--- src/rtl/spi_kb_pkg.sv ---
// spi_kb_pkg: shared ZX keyboard matrix constants, FSM states and bit mapping.
package spi_kb_pkg;
  localparam int KB_FRAME_BITS = 40;
  localparam int KB_LINES = 5;
  localparam int KB_ROWS = 8;
  typedef enum logic [2:0] {IDLE, LEAD, HIGH, LOW, TAIL, GAP} kb_state_e;
  // Line 0 row 0 is the first bit on the wire.
  function automatic int kb_bit_index(input int line, input int row);
    return KB_FRAME_BITS - 1 - KB_ROWS * line - row;
  endfunction
endpackage

--- src/rtl/kb5x8_spi_tx_if.sv ---
// kb5x8_spi_tx_if: request side (matrix + strobe) and SPI side of the keyboard sender.
interface kb5x8_spi_tx_if;
  logic [spi_kb_pkg::KB_FRAME_BITS-1:0] KEYS;
  logic START;
  logic BUSY;
  logic DONE;
  logic SPI_CLK;
  logic SPI_CS;
  logic SPI_MOSI;
  modport master (output KEYS, START, input BUSY, DONE, SPI_CLK, SPI_CS, SPI_MOSI);
  modport slave (input KEYS, START, output BUSY, DONE, SPI_CLK, SPI_CS, SPI_MOSI);
endinterface

--- src/rtl/kb_spi_phase_div.sv ---
// kb_spi_phase_div: counts len cycles per FSM phase and strobes phase_end on the last one.
module kb_spi_phase_div #(
  parameter int W = 4
) (
  input  logic         CLK,
  input  logic         RST_N,
  input  logic         restart,
  input  logic [W-1:0] len,
  output logic         phase_end
);
  logic [W-1:0] cnt;
  assign phase_end = !restart && cnt == len - W'(1);
  always_ff @(posedge CLK or negedge RST_N) begin
    if (!RST_N) cnt <= '0;
    else cnt <= (restart || phase_end) ? '0 : cnt + W'(1);
  end
endmodule

--- src/rtl/kb5x8_spi_tx.sv ---
// kb5x8_spi_tx: SPI master sending a 40-bit keyboard matrix frame, with one queued request.
module kb5x8_spi_tx
  import spi_kb_pkg::*;
#(
  parameter int CLK_DIV = 4,
  parameter int GAP_CYCLES = 8,
  parameter int FRAME_BITS = KB_FRAME_BITS
) (
  input logic CLK,
  input logic RST_N,
  kb5x8_spi_tx_if.slave bus
);
  localparam int MAXC = CLK_DIV > GAP_CYCLES ? CLK_DIV : GAP_CYCLES;
  localparam int CW = $clog2(MAXC + 1);
  localparam int BW = $clog2(FRAME_BITS + 1);
  kb_state_e state, state_nx;
  logic [FRAME_BITS-1:0] sh, pdata;
  logic [BW-1:0] bitcnt;
  logic pend, pe, launch, last;
  logic cs_q, sck_q, busy_q, done_q;
  logic cs_d, sck_d, busy_d, done_d;
  assign launch = bus.START || pend;
  assign last = bitcnt == BW'(FRAME_BITS);
  kb_spi_phase_div #(.W(CW)) u_div (
    .CLK(CLK),
    .RST_N(RST_N),
    .restart(state == IDLE),
    .len(state == GAP ? CW'(GAP_CYCLES) : CW'(CLK_DIV)),
    .phase_end(pe)
  );
  always_ff @(posedge CLK or negedge RST_N) begin
    if (!RST_N) state <= IDLE;
    else state <= state_nx;
  end
  always_comb begin
    state_nx = state;
    case (state)
      IDLE: state_nx = launch ? LEAD : IDLE;
      LEAD: state_nx = pe ? HIGH : LEAD;
      HIGH: state_nx = pe ? LOW : HIGH;
      LOW:  state_nx = pe ? (last ? TAIL : HIGH) : LOW;
      TAIL: state_nx = pe ? GAP : TAIL;
      GAP:  state_nx = pe ? IDLE : GAP;
      default: state_nx = IDLE;
    endcase
  end
  // Outputs are decoded from the next state so the pins switch with the state register.
  always_comb begin
    cs_d = state_nx == IDLE || state_nx == GAP;
    sck_d = state_nx == HIGH;
    busy_d = state_nx != IDLE;
    done_d = state == TAIL && state_nx == GAP;
  end
  always_ff @(posedge CLK or negedge RST_N) begin
    if (!RST_N) begin
      cs_q <= 1'b1;
      sck_q <= 1'b0;
      busy_q <= 1'b0;
      done_q <= 1'b0;
      sh <= '0;
      bitcnt <= '0;
      pend <= 1'b0;
      pdata <= '0;
    end else begin
      cs_q <= cs_d;
      sck_q <= sck_d;
      busy_q <= busy_d;
      done_q <= done_d;
      if (state == IDLE && launch) begin
        sh <= bus.START ? bus.KEYS : pdata;
        bitcnt <= '0;
      end else if (pe && state == HIGH) begin
        bitcnt <= bitcnt + BW'(1);
      end else if (pe && state == LOW && !last) begin
        sh <= sh << 1;
      end else if (pe && state == TAIL) begin
        sh <= '0;
      end
      // A request arriving outside IDLE is held; the newest matrix overwrites older ones.
      pend <= state == IDLE ? 1'b0 : pend || bus.START;
      if (state != IDLE && bus.START) pdata <= bus.KEYS;
    end
  end
  assign bus.SPI_CS = cs_q;
  assign bus.SPI_CLK = sck_q;
  assign bus.SPI_MOSI = sh[FRAME_BITS-1];
  assign bus.BUSY = busy_q;
  assign bus.DONE = done_q;
endmodule

--- src/flat_wrapper.sv ---
// flat-port wrapper written by rule: the top's interface ports become plain ports
module kb5x8_spi_tx_flat import spi_kb_pkg::*;
#(
  parameter int CLK_DIV = 4,
  parameter int GAP_CYCLES = 8,
  parameter int FRAME_BITS = KB_FRAME_BITS
)
  (CLK, RST_N, bus_KEYS, bus_START, bus_BUSY, bus_DONE, bus_SPI_CLK, bus_SPI_CS, bus_SPI_MOSI);
  kb5x8_spi_tx_if bus_i ();
  input logic CLK;
  input logic RST_N;
  input wire logic [$bits(bus_i.KEYS)-1:0] bus_KEYS;
  input wire logic [$bits(bus_i.START)-1:0] bus_START;
  output wire logic [$bits(bus_i.BUSY)-1:0] bus_BUSY;
  output wire logic [$bits(bus_i.DONE)-1:0] bus_DONE;
  output wire logic [$bits(bus_i.SPI_CLK)-1:0] bus_SPI_CLK;
  output wire logic [$bits(bus_i.SPI_CS)-1:0] bus_SPI_CS;
  output wire logic [$bits(bus_i.SPI_MOSI)-1:0] bus_SPI_MOSI;
  assign bus_i.KEYS = bus_KEYS;
  assign bus_i.START = bus_START;
  assign bus_BUSY = bus_i.BUSY;
  assign bus_DONE = bus_i.DONE;
  assign bus_SPI_CLK = bus_i.SPI_CLK;
  assign bus_SPI_CS = bus_i.SPI_CS;
  assign bus_SPI_MOSI = bus_i.SPI_MOSI;
  kb5x8_spi_tx #(.CLK_DIV(CLK_DIV), .GAP_CYCLES(GAP_CYCLES), .FRAME_BITS(FRAME_BITS)) u_core (.CLK(CLK), .RST_N(RST_N), .bus(bus_i));
endmodule
--- config.mk ---
export PLATFORM = ihp-sg13g2
export DESIGN_NAME = kb5x8_spi_tx_flat
export DESIGN_NICKNAME = d
export VERILOG_FILES = /design/src/rtl/spi_kb_pkg.sv /design/src/rtl/kb5x8_spi_tx_if.sv /design/src/rtl/kb_spi_phase_div.sv /design/src/rtl/kb5x8_spi_tx.sv /design/src/flat_wrapper.sv
export SDC_FILE = /design/constraint.sdc
export NUM_CORES = 1
export LEC_CHECK = 0
export BUFFER_PORTS_ARGS = -buffer_cell sg13g2_buf_4
export CAP_MARGIN = 10
export CORE_AREA = 35 35 162 165
export DETAILED_ROUTE_END_ITERATION = 8
export DIE_AREA = 0 0 197 200
export PLACE_DENSITY = 0.77
export RECOVER_POWER = 25
export SYNTH_ARGS = -nofsm -noshare
export SYNTH_HDL_FRONTEND = slang
export SYNTH_SLANG_ARGS = --single-unit
--- constraint.sdc ---
create_clock -name CLK -period 1.22 [get_ports CLK]
set_clock_uncertainty 0.1 [all_clocks]
set_input_delay 0.183 -clock CLK [delete_from_list [all_inputs] [get_ports CLK]]
set_output_delay 0.183 -clock CLK [all_outputs]
set_load 0.01 [all_outputs]
==> results of run 1 <==
## per-stage QoR
stage	TNS [ns]	utilization, %
3_3_place_gp	-5.77	61.1
5_1_grt	-8.01	71.6
3_5_place_dp	-8.83	61.1
6_report	-3.87	71.6
2_1_floorplan	-0.146	-
4_1_cts	-1.82	70.1
## worst max-delay path, stage by stage (launching register included)
cell and delay, ns:
dfrbpq_2 0.20, and2_2 0.11, nand4_1 0.14, buf_1 0.11, or3_1 0.14, nand3_1 0.07, buf_2 0.10, buf_8 0.09
buf_4 0.11, o21ai_1 0.06
## sequential cells by signal, indices dropped and copies added, names as in the netlist
name,flops
u_core.bus.SPI_CS,1
u_core.sh,40
u_core.u_div.cnt,4
u_core.pend,1
u_core.bitcnt,6
u_core.bus.DONE,1
u_core.bus.SPI_CLK,1
u_core.state,3
u_core.bus.BUSY,1
u_core.pdata,40
## power groups by stage
| stage | logic (mW) | registers (mW) | clock network [mW] |
|---|---|---|---|
| finish | 0.515 | 4.46 | 1.84 |
| global route | 0.548 | 4.47 | 1.98 |
| CTS | 0.495 | 4.46 | 1.86 |
| detailed placement | 0.410 | 4.50 | 0 |
| global placement | 0.401 | 4.50 | 0 |
| floorplan | 0.208 | 4.49 | 0 |
## kinds of logic (layout without fill, tap and decap cells)
kind of cell    after synthesis  count (layout)
buf+inv                      75             275
flops                        98              98
xor+xnor                      8               8
simple gates                 47              47
mux                          80              80
compound gates               96              96
## repair_timing
| action | in CTS | in global routing |
|---|---|---|
| hold buffers | 41 | 0 |
| endpoints found under the hold margin | 43 | 0 |
| gates resized for setup | 26 | 20 |
| setup buffers | 9 | 13 |
| pin swaps | 25 | 12 |
| setup endpoints to repair | 39 | 80 |
## routing by layer
metal | GRT usage [%] | vias up | part of all wire [%]
Metal5 | 0 | - | 0
Metal4 | 0.0555 | 0 | 4.0
Metal3 | 7.64 | 122 | 38
Metal2 | 15.3 | 1745 | 58
Metal1 | - | 1890 | -
## placed cells by master, fill, tap and decap left out, drive strengths merged, types with 4 or more instances in the layout
cell and n:
dfrbpq 98, nand2b 4, inv 59, a22oi 42, xor2 5, buf 175, o21ai 46, nor2 15
dlygate4sd3 41, a21oi 7, nand3 6, mux2 80, nand2 5
## worst paths after layout
kind | startpoint | to | slack, ns | cells past startpoint
hold reg to reg | u_core.sh[14]$_DFFE_PN0P_ | u_core.sh[14]$_DFFE_PN0P_ | 0.20 | 2
max in group asynchronous | RST_N | u_core.sh[13]$_DFFE_PN0P_ | 0.05 | 4
min in group asynchronous | RST_N | u_core.pdata[39]$_DFFE_PN0P_ | 0.42 | 2
hold / removal | bus_START | u_core.pend$_DFF_PN0_ | 0.13 | 4
setup reg to reg | u_core.u_div.cnt[1]$_DFF_PN0_ | u_core.sh[37]$_DFFE_PN0P_ | -0.13 | 9
setup / recovery | u_core.u_div.cnt[1]$_DFF_PN0_ | u_core.sh[37]$_DFFE_PN0P_ | -0.13 | 9
## cell type report
| type | count | area (sq um) |
|---|---|---|
| inverters | 45 | 245 |
| multi-input cells | 231 | 2980 |
| clock inverters | 14 | 76.2 |
| clock buffers | 17 | 392 |
| repair buffers | 199 | 2800 |
| flip-flops and latches | 98 | 4810 |
| fillers | 612 | 4490 |
==> reports/results.tsv, run 1 <==
metric	value	unit
synth_comb_area_leader	multiplexers	
finalPower	6.81	mW
cap_violations	0	
power_frac_seq	65.5	%
yosys_warnings	1	
ys_ff_latch	98	
drt_iter0_markers	221	
stdcell_count	604	
wl_per_cell	27.9	um
clockPowerShare	27.0	%
syn_avg_cell_area	20.7	sq um
violations	max-fanout violations, negative setup slack	
setup_viol	42	
drc	0	
rows	33	
wl_metal2	9730	um
yosysTopAreaCell	dfrbpq_1	
gp_congestion	0.484	
synth-simple-area-share	5.44	%
cts_made_buffers	17	
hold_ws	0.133	ns
routed-wl-metal4	674	um
grt_use_total	5.54	%
n_antenna_cell	0	
worstPathRequired	1.34	ns
swShare	15.1	%
synth-main-ff-cell	dfrbpq_1	
placed_cell_area	9660	sq um
vias	3757	
p_sw	1.03	mW
arrival	1.48	ns
nWellTaps	0	
vias_per_cell	6.22	
portBuffers	47	
synthTopCellsByArea	dfrbpq_1, mux2_1, a22oi_1, o21ai_1, inv_1	
clk_pin_slew_worst_paths	0.04	ns
io_pins	48	
ys_types	28	
rsz0062_at_grt	true	
startpoint_type	flip-flop	
dp_slack	-0.397	ns
h-tree-depth	4	
synthMuxAreaShare	17.3	%
min_path_type	in -> reg	
slew_headroom	90.5	%
final_max_slew_viol_count	0	
hold_viol	0	
antenna_found_initial	0	
insertion_delay	0.34	ns
synthCells	404	
cellPowerDensity	602	nW/um^2
final_antenna_net_count	0	
design_area	11300	sq um
grt_pass1_vias	3807	
routed_wl	16900	um
synth-compound-area-share	11.3	%
grt_max_degree	17	
period_minus_slack	1.35	ns
dpl.hpwl	11600	um
die_w	197	um
vdd_ir_drop_max	0.0192	V
fmax	0.738	GHz
cts.sinks	98	
synthesis.nets	447	
die_h	200	um
synthTopCellsByCount	dfrbpq_1, mux2_1, o21ai_1, inv_1, a22oi_1	
area_growth	35.0	%
core_area	15800	sq um
worstPathMaxFanout	7	
yosysMostFrequentCell	dfrbpq_1	
fin_ws	-0.135	ns
initial_core_util	53.0	%
cp-end-kind	flip-flop	
synth_top_area_share	57.3	%
wl_metal3	6470	um
drv_fanout	1	
overflow	0	
drt-pass1-iter-count	4	
drive_gt1_share	20.7	%
synthXorXnorAreaFrac	1.39	%
p_leak	401	nW
place_inst	511	
intPower	5.78	mW
grt_pass1_wl	25200	um
clockBufferDepth	2	
synth.cell_area	8380	sq um
cts_tree	built	
nets	635	
worstMarginPinSlew	0.239	ns
status	finished with violations	
crit_type	reg -> reg	
p_comb_share	7.6	%
finalCritPeriodShare	111	%
die-area	39400	sq um
root_buffer	buf_4	
yosysSeqAreaShare	57.3	%
(Power assumes the default switching activity.)
==> run 2: changes to the inputs <==
SETUP_SLACK_MARGIN = 0.1   (was unset)
==> run 2 against run 1 <==
Effect of this change: the run still ends with max-fanout violations, negative setup slack unresolved; maximum frequency fell by 1.8%; register-to-register slack worse by 0.02 ns; utilization rose by 0.069 points; sequential share of layout area is 0.057 points lower; die area unchanged; via count up 3.2%; critical path type unchanged; largest cell class unchanged.
==> reports/results.tsv, run 2 (synthesis results as in run 1) <==
metric	value	unit	change
place_inst	497		-2.7%
drc	0		unchanged
largestRegisters	u_core.pdata (40), u_core.sh (40), u_core.bitcnt (6)		
cellPowerDensity	607	nW/um^2	+0.77%
path_cells	buf_1 -> nand3b_1 -> buf_2 -> nor2_2 -> nand3_1 -> nand3_1 -> buf_4 -> buf_1 -> o21ai_1		
worst_path_dominant_cell_family	simple AND/OR/NAND/NOR gates		
layout_common_cells	dfrbpq_1, mux2_1, buf_1		
io_pins	48		unchanged
cp-end-kind	flip-flop		
cts_tree	built		
rows	33		unchanged
die-area	39400	sq um	unchanged
violations	max-fanout violations, negative setup slack		
gp_congestion	0.498		+2.7%
slew_headroom	90.2	%	-0.23 points
arrival	1.50	ns	+0.02 ns
vias_per_cell	6.35		+2.0%
p_leak	395	nW	-1.5%
period_minus_slack	1.38	ns	+0.0248 ns
antenna_found_initial	0		unchanged
initial_core_util	53.0	%	unchanged
drv_fanout	1		unchanged
worstPathRequired	1.34	ns	about the same
area_growth	35.1	%	about the same
vdd_ir_drop_max	0.00811	V	-58%
fillers	624		+2.0%
drt_iter0_markers	205		-7.2%
root_buffer	buf_4		
cp_num_buf_inv	4		unchanged
overflow	0		unchanged
worstPathMaxFanout	5		-2
grt_max_degree	17		unchanged
insertion_delay	0.35	ns	about the same
die_w	197	um	unchanged
clk_pin_slew_worst_paths	0.04	ns	about the same
final_antenna_net_count	0		unchanged
cts.sinks	98		unchanged
hold_start	bus_START		
final_max_slew_viol_count	0		unchanged
finalCritPeriodShare	113	%	+2.0 points
grt_pass1_vias	3989		+4.8%
h-tree-depth	4		unchanged
drive_gt1_share	21.9	%	+1.2 points
crit_type	reg -> reg		
rsz0062_at_grt	true		
clockBufferDepth	2		unchanged
cts_made_buffers	17		unchanged
n_antenna_cell	0		unchanged
drt-pass1-iter-count	5		+1
startpoint	u_core.u_div.cnt[1]$_DFF_PN0_		
vias	3877		+3.2%
fmax	0.725	GHz	-1.8%
setup_viol	48		+14%
fin_ws	-0.160	ns	-0.0248 ns
cap_violations	0		unchanged
hold_viol	0		unchanged
portBuffers	47		unchanged
worstMarginPinSlew	0.245	ns	+0.00583 ns
tns	-4.51	ns	-0.639 ns
dpl.hpwl	11100	um	-3.8%
nets	642		+1.1%
status	finished with violations		
slowest_stage	dfrbpq_2		
routed_wl	18000	um	+6.8%
reg2reg_from	u_core.u_div.cnt[1]$_DFF_PN0_		
core_area	15800	sq um	unchanged
mostFrequentLayoutCell	dfrbpq_1		
wl_per_cell	29.5	um	+5.6%
nWellTaps	0		unchanged
die_h	200	um	unchanged
min_path_type	in -> reg		
startpoint_type	flip-flop		
utilization	71.6	%	about the same
cp_slowest_stage_delay	0.20	ns	about the same
dp_slack	-0.0568	ns	+0.340 ns
grt_pass1_wl	27300	um	+8.3%
stdcell_count	611		+1.2%
grt_use_total	6.01	%	+0.47 points
==> run 2: area by class of cell <==
cell class	count	area [sq um]	area share, %
multi-input combinational	231	2990	26.4
clock buffer	17	392	3.46
clock inverter	14	76.2	0.673
inverter	45	247	2.18
sequential	98	4810	42.5
timing repair buffer	206	2800	24.8
==> run 2: timing repair <==
| action | 4_1_cts | 5_1_grt |
|---|---|---|
| endpoints found under the setup margin | 72 | 90 |
| hold endpoints to repair | 44 | 0 |
| resized for setup | 26 | 19 |
| setup buffers | 30 | 12 |
| pin swaps | 29 | 6 |
| hold buffers | 41 | 0 |
==> run 2: worst paths after layout <==
path | cells past startpoint | slack, ns | to
setup / recovery | 9 | -0.16 | u_core.sh[36]$_DFFE_PN0P_
max in group asynchronous | 4 | 0.05 | u_core.bitcnt[0]$_DFFE_PN0P_
hold / removal | 4 | 0.09 | u_core.sh[17]$_DFFE_PN0P_
setup reg to reg | 9 | -0.16 | u_core.sh[36]$_DFFE_PN0P_
min in group asynchronous | 2 | 0.44 | u_core.pdata[35]$_DFFE_PN0P_
hold reg to reg | 2 | 0.20 | u_core.sh[9]$_DFFE_PN0P_
==> run 2: per-layer routing <==
| metal | vias to the layer above | routed length, um | GRT usage (%) |
|---|---|---|---|
| Metal1 | 1896 | - | - |
| Metal2 | 1837 | 10100 | 16.3 |
| Metal3 | 144 | 6960 | 8.48 |
| Metal4 | 0 | 949 | 0.133 |
| Metal5 | - | 0 | 0 |
==> run 2: power breakdown <==
part           internal [mW]  switching [mW]
Clock                   1.03           0.859
Sequential              4.42          0.0447
Combinational          0.346           0.181
==> run 2: worst min-delay path: cells and delay by family <==
family          cells  cell delay [ns]
compound gates      2             0.10
mux                 1             0.11
buf+inv             1             0.08
==> run 2: per-stage QoR <==
step | area [sq um] | hold slack, ns | power, mW
2_1_floorplan | 8490 | 0.167 | 4.71
3_3_place_gp | 9580 | 0.188 | 4.90
3_5_place_dp | 9580 | 0.190 | 4.91
4_1_cts | 11200 | 0.0830 | 6.84
5_1_grt | 11300 | 0.0864 | 7.06
6_report | 11300 | 0.0893 | 6.87
==> run 3: changes to the inputs <==
MAX_ROUTING_LAYER = Metal4   (was unset)
==> run 3 against run 2 <==
Effect of this change: the run still ends with max-fanout violations, negative setup slack unresolved; largest power group unchanged; sequential power is essentially flat; power down 0.42%; clock power about the same; via count fell by 0.80%; setup slack improved by 0.013 ns; sequential cell count unchanged; hold slack improved by 0.0057 ns; final area about the same; clock-buffer cell count unchanged; sequential share of layout area is essentially flat; wire length shrank 2.9%; maximum frequency is 0.93% higher; critical endpoint is now u_core.state[0]$_DFF_PN0_.
==> reports/results.tsv, run 3 (synthesis results as in run 1) <==
metric	value	unit	change
cts_made_buffers	17		unchanged
clk_pin_slew_worst_paths	0.04	ns	about the same
startpoint_type	flip-flop		
insertion_delay	0.35	ns	about the same
period_minus_slack	1.37	ns	-0.0128 ns
hold_viol	0		unchanged
die_h	200	um	unchanged
drc	0		unchanged
drive_gt1_share	22.0	%	+0.092 points
final_antenna_net_count	0		unchanged
largestRegisters	u_core.pdata (40), u_core.sh (40), u_core.bitcnt (6)		
fillers	628		+0.64%
h-tree-depth	4		unchanged
utilization	71.6	%	about the same
dpl.hpwl	11100	um	unchanged
clockBufferDepth	2		unchanged
cp-end-kind	flip-flop		
vias	3846		-0.80%
arrival	1.49	ns	about the same
stdcell_count	613		+0.33%
grt_pass1_vias	3999		+0.25%
drt-pass1-iter-count	4		-1
wl_per_cell	28.6	um	-3.2%
worstMarginPinSlew	0.234	ns	-0.0109 ns
cellPowerDensity	605	nW/um^2	-0.37%
wl_metal3	6940	um	-0.19%
slew_headroom	90.7	%	+0.44 points
routed_wl	17500	um	-2.9%
mostFrequentLayoutCell	dfrbpq_1		
initial_core_util	53.0	%	unchanged
violations	max-fanout violations, negative setup slack		
final_max_slew_viol_count	0		unchanged
routed-wl-metal4	838	um	-12%
worstPathMaxFanout	3		-2
grt_pass1_wl	27500	um	+0.90%
drt_iter0_markers	169		-18%
finalCritPeriodShare	112	%	-1.0 points
vdd_ir_drop_max	0.00669	V	-17%
overflow	0		unchanged
io_pins	48		unchanged
grt_max_degree	17		unchanged
root_buffer	buf_4		
status	finished with violations		
gp_congestion	0.613		+23%
rows	33		unchanged
portBuffers	47		unchanged
n_antenna_cell	0		unchanged
cts.sinks	98		unchanged
die_w	197	um	unchanged
min_path_type	in -> reg		
top_layer	Metal4		
setup_viol	49		+2.1%
nWellTaps	0		unchanged
layout_common_cells	dfrbpq_1, mux2_1, buf_1		
nets	644		+0.31%
antenna_found_initial	0		unchanged
area_growth	35.1	%	about the same
p_leak	394	nW	-0.20%
place_inst	497		unchanged
fin_ws	-0.147	ns	+0.0128 ns
grt_use_total	8.34	%	+2.3 points
fmax	0.732	GHz	+0.93%
cts_tree	built		
cap_violations	0		unchanged
rsz0062_at_grt	true		
core_area	15800	sq um	unchanged
crit_type	reg -> reg		
wl_metal2	9730	um	-3.9%
worstPathRequired	1.34	ns	about the same
vias_per_cell	6.27		-1.1%
die-area	39400	sq um	unchanged
drv_fanout	1		unchanged
-- run 3: cell count changes in the layout (fill, tap and decap cells not counted) --
cell	previous run	this run
buf_1	66	68
buf_16	8	7
buf_8	29	30
dfrbpq_1	92	91
dfrbpq_2	6	7
-- run 3: path summary, 6_finish.rpt --
kind,slack (ns),endpoint,start,depth (start not counted)
worst max-delay path,-0.15,u_core.state[0]$_DFF_PN0_,u_core.u_div.cnt[1]$_DFF_PN0_,11
worst min-delay path,0.09,u_core.sh[17]$_DFFE_PN0P_,bus_START,4
worst max register to register,-0.15,u_core.state[0]$_DFF_PN0_,u_core.u_div.cnt[1]$_DFF_PN0_,11
worst min register to register,0.20,u_core.sh[12]$_DFFE_PN0P_,u_core.sh[12]$_DFFE_PN0P_,2
max in group asynchronous,0.05,u_core.bitcnt[0]$_DFFE_PN0P_,RST_N,4
min in group asynchronous,0.43,u_core.pdata[35]$_DFFE_PN0P_,RST_N,2
-- run 3: final cells by class --
type / count / area [sq um] / share of cell area [%]
Clock buffer: 17 / 392 / 3.46
Timing Repair Buffer: 208 / 2800 / 24.7
Clock inverter: 14 / 76.2 / 0.673
Multi-Input combinational cell: 231 / 2990 / 26.5
Inverter: 45 / 247 / 2.18
Sequential cell: 98 / 4810 / 42.5
-- run 3: critical path, cell delays in order (launching register included) --
cell and delay [ns]:
dfrbpq_2 0.20, buf_1 0.07, nand3b_1 0.13, buf_2 0.12
buf_1 0.07, buf_1 0.06, buf_1 0.06, buf_1 0.08
buf_1 0.08, buf_2 0.08, a22oi_1 0.11, o21ai_1 0.09
-- run 3: per-stage QoR --
| step | setup slack (ns) | cell area, sq um | setup TNS, ns | hold WS (ns) | power (mW) |
|---|---|---|---|---|---|
| after floorplan | -0.0146 | 8490 | -0.146 | 0.167 | 4.71 |
| after global placement | -0.0176 | 9580 | -0.0435 | 0.188 | 4.90 |
| after detailed placement | -0.0568 | 9580 | -0.595 | 0.190 | 4.91 |
| after CTS | -0.00568 | 11200 | -0.00568 | 0.0830 | 6.84 |
| after global routing | -0.207 | 11300 | -7.00 | 0.0815 | 7.04 |
| final | -0.147 | 11300 | -3.58 | 0.0950 | 6.84 |
-- run 3: per-layer routing --
layer	global-route usage (%)	vias up
Metal5	-	-
Metal4	0.133	0
Metal3	8.51	139
Metal2	16.3	1810
Metal1	-	1897
-- run 3: where the power goes --
| part | switching (mW) | internal [mW] |
|---|---|---|
| combinational | 0.178 | 0.346 |
| sequential | 0.0431 | 4.42 |
| clock | 0.834 | 1.03 |
| total | 1.06 | 5.79 |
-- run 3: repair_timing --
action / in CTS / in global routing
hold endpoints to repair: 44 / 0
endpoints found under the setup margin: 72 / 89
pin swaps: 29 / 5
hold buffers: 41 / 0
setup buffers: 30 / 14
resized for setup: 26 / 19
